<file path="config.mk">
export PLATFORM = asap7
export DESIGN_NAME = cpu_debug_unit
export DESIGN_NICKNAME = d
export VERILOG_FILES = /design/src/rtl/dbg_pkg.sv /design/src/rtl/trace_fifo.sv /design/src/rtl/cpu_debug_unit.sv
export SDC_FILE = /design/constraint.sdc
export NUM_CORES = 1
export LEC_CHECK = 0
export BUFFER_PORTS_ARGS = -buffer_cell BUFx2_ASAP7_75t_R
export CAP_MARGIN = 30
export CORE_MARGIN = 1.2
export CORE_UTILIZATION = 35
export CORNER = BC
export DETAILED_ROUTE_END_ITERATION = 7
export GPL_TIMING_DRIVEN = 0
export REMOVE_ABC_BUFFERS = 1
export SLEW_MARGIN = 20
export SYNTH_ARGS = -nofsm -noshare
export SYNTH_HDL_FRONTEND = slang
export SYNTH_SLANG_ARGS = --single-unit
</file>
<file path="constraint.sdc">
# times in ps, capacitances in fF
create_clock -name clk -period 355 [get_ports clk]
set_input_delay 88.75 -clock clk [delete_from_list [all_inputs] [get_ports clk]]
set_output_delay 88.75 -clock clk [all_outputs]
set_load 5 [all_outputs]
</file>
<file path="src/rtl/dbg_pkg.sv">
// Shared definitions for the CPU debug unit: FSM state encoding and
// helpers that derive index and trace-entry field widths.
package dbg_pkg;

   typedef enum logic [1:0] {
      ST_RUN    = 2'd0,
      ST_HALTED = 2'd1,
      ST_STEP   = 2'd2
   } dbg_state_e;

   // Width of the saturating dropped-entry counter.
   localparam int DROP_W = 8;

   // Index width for n items, never below one bit.
   function automatic int idx_w(input int n);
      return (n > 1) ? $clog2(n) : 1;
   endfunction

   // Trace entry layout: {pc, wr_en, wr_addr, wr_data}.
   function automatic int entry_w(input int pc_w, input int reg_w, input int data_w);
      return pc_w + 1 + reg_w + data_w;
   endfunction

endpackage

</file>
<file path="src/rtl/trace_fifo.sv">
// First-word-fall-through trace FIFO. A push into a full FIFO is dropped and
// counted unless a pop happens in the same cycle.
module trace_fifo
   import dbg_pkg::*;
#(
   parameter int WIDTH = 68,
   parameter int DEPTH = 16,
   localparam int PTR_W = $clog2(DEPTH),
   localparam int CNT_W = $clog2(DEPTH + 1)
) (
   input  logic              clk,
   input  logic              rst,
   input  logic              push,
   input  logic [WIDTH-1:0]  din,
   input  logic              pop,
   output logic              valid,
   output logic [WIDTH-1:0]  dout,
   output logic [CNT_W-1:0]  count,
   output logic [DROP_W-1:0] drops
);

   logic [WIDTH-1:0] mem [DEPTH];
   logic [PTR_W-1:0] wr_ptr;
   logic [PTR_W-1:0] rd_ptr;
   logic             full;
   logic             do_pop;
   logic             do_push;
   logic             drop;

   assign full    = (count == CNT_W'(DEPTH));
   assign valid   = (count != '0);
   assign do_pop  = pop & valid;
   assign do_push = push & (~full | do_pop);
   assign drop    = push & full & ~do_pop;
   assign dout    = mem[rd_ptr];

   // Storage array: written on accepted pushes only.
   // NOTE: the memory has no reset; pointers and count define which slots are live.
   always_ff @(posedge clk) begin
      if (do_push) mem[wr_ptr] <= din;
   end

   // Pointers, occupancy and drop counter; pointers wrap naturally at DEPTH.
   // NOTE: sequential state uses non-blocking assignments so all flops update together.
   always_ff @(posedge clk or negedge rst) begin
      if (!rst) begin
         wr_ptr <= '0;
         rd_ptr <= '0;
         count  <= '0;
         drops  <= '0;
      end else begin
         if (do_push) wr_ptr <= wr_ptr + 1'b1;
         if (do_pop)  rd_ptr <= rd_ptr + 1'b1;
         case ({do_push, do_pop})
            2'b10:   count <= count + 1'b1;
            2'b01:   count <= count - 1'b1;
            default: count <= count;
         endcase
         if (drop && (drops != '1)) drops <= drops + 1'b1;
      end
   end

endmodule

</file>
<file path="src/rtl/cpu_debug_unit.sv">
// CPU debug unit: halt/step/resume control with PC breakpoints, a
// synchronised halt button and a trace FIFO of retired instructions.
module cpu_debug_unit
   import dbg_pkg::*;
#(
   parameter int PC_W   = 32,
   parameter int DATA_W = 32,
   parameter int NREGS  = 8,
   parameter int DEPTH  = 16,
   parameter int NBP    = 2,
   localparam int REG_W = idx_w(NREGS),
   localparam int IDX_W = idx_w(NBP),
   localparam int ENT_W = entry_w(PC_W, REG_W, DATA_W),
   localparam int CNT_W = $clog2(DEPTH + 1)
) (
   input  logic              clk,
   input  logic              rst,
   input  logic              halt_button,
   input  logic              retire,
   input  logic [PC_W-1:0]   retire_pc,
   input  logic              wr_en,
   input  logic [REG_W-1:0]  wr_addr,
   input  logic [DATA_W-1:0] wr_data,
   input  logic              resume,
   input  logic              step,
   input  logic              bp_we,
   input  logic [IDX_W-1:0]  bp_idx,
   input  logic [PC_W-1:0]   bp_addr,
   input  logic              bp_en,
   output logic              cpu_stall,
   output logic              halted,
   input  logic              trace_rd,
   output logic              trace_valid,
   output logic [ENT_W-1:0]  trace_entry,
   output logic [CNT_W-1:0]  trace_count,
   output logic [DROP_W-1:0] trace_drops
);

   dbg_state_e        state;
   dbg_state_e        state_next;
   logic [1:0]        sync;
   logic              sync_prev;
   logic              halt_req;
   logic [PC_W-1:0]   bp_addr_q [NBP];
   logic [NBP-1:0]    bp_en_q;
   logic              bp_hit;
   logic [REG_W-1:0]  ent_addr;
   logic [DATA_W-1:0] ent_data;

   // Two-flop synchroniser, edge detect, and a registered one-cycle halt pulse.
   always_ff @(posedge clk or negedge rst) begin
      if (!rst) begin
         sync      <= '0;
         sync_prev <= 1'b0;
         halt_req  <= 1'b0;
      end else begin
         sync      <= {sync[0], halt_button};
         sync_prev <= sync[1];
         halt_req  <= sync[1] & ~sync_prev;
      end
   end

   // Breakpoint slot registers; a write becomes visible the following cycle.
   always_ff @(posedge clk or negedge rst) begin
      if (!rst) begin
         bp_en_q <= '0;
         for (int i = 0; i < NBP; i++) bp_addr_q[i] <= '0;
      end else if (bp_we) begin
         for (int i = 0; i < NBP; i++) begin
            if (bp_idx == IDX_W'(i)) begin
               bp_addr_q[i] <= bp_addr;
               bp_en_q[i]   <= bp_en;
            end
         end
      end
   end

   // Compare the retiring PC against the registered (pre-write) breakpoints.
   // NOTE: combinational outputs get a default first so no latch is inferred.
   always_comb begin
      bp_hit = 1'b0;
      for (int i = 0; i < NBP; i++) begin
         if (bp_en_q[i] && (bp_addr_q[i] == retire_pc)) bp_hit = 1'b1;
      end
   end

   // Control state register.
   always_ff @(posedge clk or negedge rst) begin
      if (!rst) state <= ST_RUN;
      else      state <= state_next;
   end

   // Next-state logic; resume has priority over step, breakpoints only act in RUN.
   always_comb begin
      state_next = state;
      case (state)
         ST_RUN:    if (halt_req || (retire && bp_hit)) state_next = ST_HALTED;
         ST_HALTED: begin
            if (resume)    state_next = ST_RUN;
            else if (step) state_next = ST_STEP;
         end
         ST_STEP:   if (halt_req || retire) state_next = ST_HALTED;
         default:   state_next = ST_RUN;
      endcase
   end

   assign halted    = (state == ST_HALTED);
   assign cpu_stall = (state == ST_HALTED);

   // Register fields are zeroed when the instruction wrote nothing.
   assign ent_addr = wr_en ? wr_addr : '0;
   assign ent_data = wr_en ? wr_data : '0;

   trace_fifo #(
      .WIDTH (ENT_W),
      .DEPTH (DEPTH)
   ) u_trace_fifo (
      .clk   (clk),
      .rst   (rst),
      .push  (retire),
      .din   ({retire_pc, wr_en, ent_addr, ent_data}),
      .pop   (trace_rd),
      .valid (trace_valid),
      .dout  (trace_entry),
      .count (trace_count),
      .drops (trace_drops)
   );

endmodule

</file>
# [After elaboration in Yosys (flattened, before gate mapping)]
# Memories as Yosys holds them, arrays and structs flattened.
# Index checks and enable logic that the tools add are counted.
[word_totals] reg_bits=93 ram_bits=1088 inputBits=110 out_inout_bits=84 word_cells=63 memories=1
[classes] n_addsub=5 eq_ne=11 muxes=12 n_bitwise=10 reduce_logical=12
[memory_table] memory="u_trace_fifo.mem" depth=16 word_bits=68 read_ports=1 rd_ports_with_merged_regs=0 write_ports=1 line="trace_fifo.sv:22" rtl="logic [WIDTH-1:0] mem [DEPTH];"
[op_table] operator="equality test 32 bit" count=2
[op_table] operator="2-to-1 mux 32 bit" count=1
[op_table] operator="case mux 5 bit (2 select lines)" count=1
[op_table] operator="adder 4 x 1 -> 4 bit, second input constant" count=2
[op_table] operator="adder 8 x 1 -> 8 bit, second input constant" count=1
[op_table] operator="2-to-1 mux 2 bit" count=4
[op_table] operator="!= test 8 bit, second input constant" count=1
[op_table] operator="case mux 2 bit (3 select lines)" count=1
[op_table] operator="adder 5 x 1 -> 5 bit, second input constant" count=1
[op_table] operator="AND 1 bit" count=5
[op_table] operator="equality test 5 bit, second input constant" count=1
[op_table] operator="nonzero test 5 bit" count=1
[op_table] operator="subtractor 5 x 1 -> 5 bit, second input constant" count=1
[op_table] operator="equality test 2 x 1 -> 1 bit, second input constant" count=2
[op_table] operator="equality test 2 bit, second input constant" count=2
[op_table] operator="logical AND 1 bit" count=4
[op_table] operator="2-to-1 mux 1 bit" count=4
[op_table] operator="!= test 2 bit, second input constant" count=2
[op_table] operator="NOT 1 bit" count=4
[op_table] operator="AND reduction 2 bit" count=2
[op_table] operator="2-to-1 mux 3 bit" count=1
[op_table] operator="!= test 3 bit, second input constant" count=1
[op_table] operator="AND reduction 3 bit" count=1
[op_table] operator="logical NOT 2 bit" count=1
[op_table] operator="other kinds (3)" count=4

# [Logic depth before layout (Yosys ltp)]
[logic_depth] word_depth=8 depth_mapped=10 mapped_depth_nobuf=10

# [Modules after synthesis]
# Synthesis repeated with hierarchy kept, for this count alone.
[unflattened] cells_unflattened=5983 hier_area_um2=787.757
[modules_own_cells] mod="trace_fifo" instances=1 cells_each=5609 area_each_um2=730.516 seq_area_each_um2=325.221
[modules_own_cells] mod="cpu_debug_unit" instances=1 cells_each=374 area_each_um2=57.241 seq_area_each_um2=27.294

# [Least setup slack after synthesis]
# OpenSTA, ideal clock, no wires.
[synth_path] kind="register to output" from="register u_trace_fifo.rd_ptr[0]" to="output port trace_entry[35]" t_arrival_ps=210.8 t_required_ps=266.2 slack_ps=55.4 path_stages_with_launch=9 path_buffers=5 path_cell_list="DFFASRHQNx1 > BUFx3 > BUFx2 > BUFx3 > BUFx2 > BUFx2 > AO21x1 > AO21x1 > AO21x1"
[synth_between] elab_chain_cells=1
[synth_lines] item="from (decl)" line="trace_fifo.sv:24" rtl="logic [PTR_W-1:0] rd_ptr;"
[synth_lines] item="from (signal assigned)" line="trace_fifo.sv:53" rtl="if (do_pop) rd_ptr <= rd_ptr + 1'b1;"
[synth_lines] item="memory (16 x 68 bit)"
[synth_lines] item="to (decl)" line="cpu_debug_unit.sv:34" rtl="output logic [ENT_W-1:0] trace_entry,"
# Every way passes these cells.

# [Worst setup path in the final report]
[layout_path] from="register u_trace_fifo.rd_ptr[0]" to="output port trace_entry[16]"
# Same word-level chain as after synthesis.

==> results.json <==
{
  "status": "finished, violations left",
  "failed_checks": "setup timing",
  "drt_wl_total_um": 19800,
  "critPathRequiredTime_ps": 266,
  "clock_sinks": 1181,
  "path_cells": "BUFx10, BUFx12f, BUFx12f, BUFx12f, BUFx12f, BUFx16f, BUFx12f, BUFx16f, BUFx12f, BUFx12f, AND2x4, AO21x1, OA21x2, OAI21x1, AND3x1, OR2x2, BUFx6f",
  "syn_to_final_growth_pct": 13.0,
  "grt_pass1_wl_um": 28400,
  "clock_skew_ps": 9.94,
  "syn_avg_cell_area_um2": 0.127,
  "synthTopCellsByCount": "1337 x AO21x1, 1168 x NOR2x1, 1088 x DFFHQNx1",
  "syn_inst": 6320,
  "path_delay_family": "buffers and inverters",
  "placed_area_um2": 833,
  "cts-buffers-inserted": 58,
  "power.leakage_nw": 582,
  "wl_per_cell_um": 2.84,
  "ys_ff_latch": 1181,
  "max_freq_mhz": 2120,
  "grt_pass1_vias": 47100,
  "slew_headroom_pct": 19.2,
  "hold_path_class": "input port to flip-flop",
  "initial_utilization_pct": 35.4,
  "dp_hpwl_um": 11600,
  "core_um2": 2270,
  "worst_pin_slew_ps": 258,
  "die_area_um2": 2530,
  "finalSetupViolations": 90,
  "synth_top_area_share_pct": 39.4,
  "cts_tree": "done",
  "rsz0062_at_grt": "yes",
  "reg2regPathDepth": 8,
  "htree_levels": 2,
  "end_kind": "primary output",
  "critPathArrivalTime_ps": 383,
  "fin_tns_setup_ps": -6963,
  "row_count": 176,
  "remaining_drc_errors": 0,
  "drtPass1Iterations": 6,
  "hold_depth": 2,
  "startpoint_type": "flip-flop",
  "worst_slack_ps": -116,
  "ys_dominant_reg_cell": "DFFHQNx1",
  "port_buffers": 193,
  "n_fill_cell": 10100,
  "clk_pin_slew_ps": 17,
  "critPathMaxFanout": 8,
  "synth_top_cells_by_area": "DFFHQNx1 39%, AO21x1 15%, NOR2x1 13%",
  "crit_buf_inv": 11,
  "cts_root_buf": "BUFx16f",
  "vias_per_cell": 7.86,
  "clock_path_buffers": 3,
  "yosysMostFrequentCell": "AO21x1",
  "slowest_stage": "DFFASRHQNx1",
  "first_iter_violations": 1170,
  "final_nets": 6591,
  "place_congestion": 0.538,
  "vias": 54700,
  "slowest_delay_ps": 48,
  "synth-async-reset-ratio_pct": 7.87,
  "grt-ovfl-total": 0,
  "drive_above_1_share_pct": 24.8,
  "hold_viol": 0,
  "synth-seq-area-share_pct": 43.8,
  "synth_area_um2": 804,
  "maxSlewViolCount": 0,
  "clock_latency_ps": 78,
  "grt_usage_pct": 8.90,
  "yosys.area.top_type": "DFFHQNx1",
  "ant_nets": 0,
  "cp.depth": 17,
  "finalCriticalPeriod_ps": 471,
  "vdd_drop_max_mv": 11.1,
  "die_x_um": 50.3,
  "io_pins": 194,
  "powerDensity_nw_per_um2": 36100,
  "critPathMostFrequentCell": "BUFx12f",
  "fin_crit_sh_pct": 133,
  "worstSetupPathType": "flip-flop to primary output",
  "synth_cell_types": 35,
  "diodes": 0,
  "yosys_warnings": 1,
  "fin_area_um2": 908,
  "drv_cap": 0,
  "grt_max_degree": 63,
  "die_h_um": 50.3
}
[cell type report]
cell class | count | area (um^2) | area share, %
clock buffer | 96 | 31.5 | 3.46
clock inverter | 9 | 1.01 | 0.111
inverter | 382 | 17.4 | 1.91
multi-input combinational | 4168 | 390 | 42.9
sequential | 1181 | 353 | 38.8
tap | 441 | 12.9 | 1.42
tie | 93 | 4.07 | 0.448
timing repair buffer | 593 | 99.3 | 10.9
timing repair inverter | 2 | 0.233 | 0.0257
[registers in the layout, indices dropped and copies added (netlist names)]
signal and flops:
halt_req 1, state 2, sync_prev 1, u_trace_fifo.wr_ptr 4
bp_en_q 2, sync 2, u_trace_fifo.drops 8, u_trace_fifo.mem 1088
u_trace_fifo.rd_ptr 4, bp_addr_q 64, u_trace_fifo.count 5
[what timing repair did]
action	CTS	global route
gates resized for setup	433	56
pin swaps	147	94
setup buffers	103	53
setup endpoints to repair	68	225
gates cloned	63	13
hold endpoints to repair	1	0
hold buffers	1	0
[cells by family (layout without fill, tap and decap cells)]
kind of cell	count (synthesis)	after routing	synth area share, %
AND/OR/NAND/NOR	2095	2095	22.9
AO/OA/AOI/OAI	2016	2016	24.1
flip-flops	1181	1181	43.8
XOR/XNOR	55	55	1.10
other	1	93	0.00544
buffers and inverters	970	1082	8.07
adder cells (fa/ha/maj)	2	2	0.0508
[routing by layer]
metal | track usage [%] | routed length [um] | up-vias
M5 | 1.17 | 344 | 0
M6 | 0 | 0 | 0
M1 | - | - | 21000
M2 | 23.2 | 8560 | 30800
M4 | 1.63 | 1860 | 211
M3 | 17.3 | 9050 | 2814
M7 | 0 | 0 | -
[layout by cell type, fill, tap and decap left out, types with 6 or more instances in the layout]
cell,synthesis,routed
AND3x4,0,6
OA21x2,117,117
TIEHIx1,1,93
BUFx12f,11,91
DFFASRHQNx1,93,93
BUFx4,0,14
OR4x1,13,13
NAND2x1,355,354
INVx3,0,6
AOI21x1,8,8
BUFx3,92,95
BUFx12,0,16
AO21x2,80,93
INVx1,382,378
OR3x1,138,138
NOR2x1,1168,1167
BUFx4f,14,28
AO21x1,1337,1324
OR2x2,65,65
DFFHQNx1,1088,1088
AND2x2,220,194
BUFx24,0,57
XNOR2x2,55,55
BUFx10,0,26
AND3x1,119,112
BUFx16f,0,95
BUFx6f,18,114
BUFx8,0,16
OR5x1,7,7
AND2x4,0,23
OAI21x1,108,108
OA211x2,349,349
BUFx2,453,136
[path summary, 6_finish.rpt]
check	from	to	slack, ps
max	u_trace_fifo.rd_ptr[0]	trace_entry[16]	-116
min	halt_button	sync[0]	21
max reg2reg	u_trace_fifo.count[3]	u_trace_fifo.mem[15][29]	-11
min reg2reg	sync[0]	sync[1]	31
max in group asynchronous	rst	bp_addr_q[43]	249
min in group asynchronous	rst	bp_en_q[1]	22
[where the power goes]
group,total (W),switching (W),internal (W)
registers,0.0114,0.00189,0.00951
logic,0.0170,0.00717,0.00980
clock network,0.00442,0.00179,0.00264
[metrics by stage]
stage          total power (W)  utilization (%)  setup WS [ps]  hold WS, ps  std cells
6_report                0.0328             40.0           -116         20.8       6965
5_1_grt                 0.0338             40.0           -134         12.3       6965
4_1_cts                 0.0326             39.7           -123         4.82       6909
3_5_place_dp            0.0262             36.7           -168         31.3       6638
3_3_place_gp            0.0225             34.6          -6845         31.6       6458
2_1_floorplan           0.0218                -          -3814         30.8       5824
No activity file was read; power rests on OpenSTA's default activity.
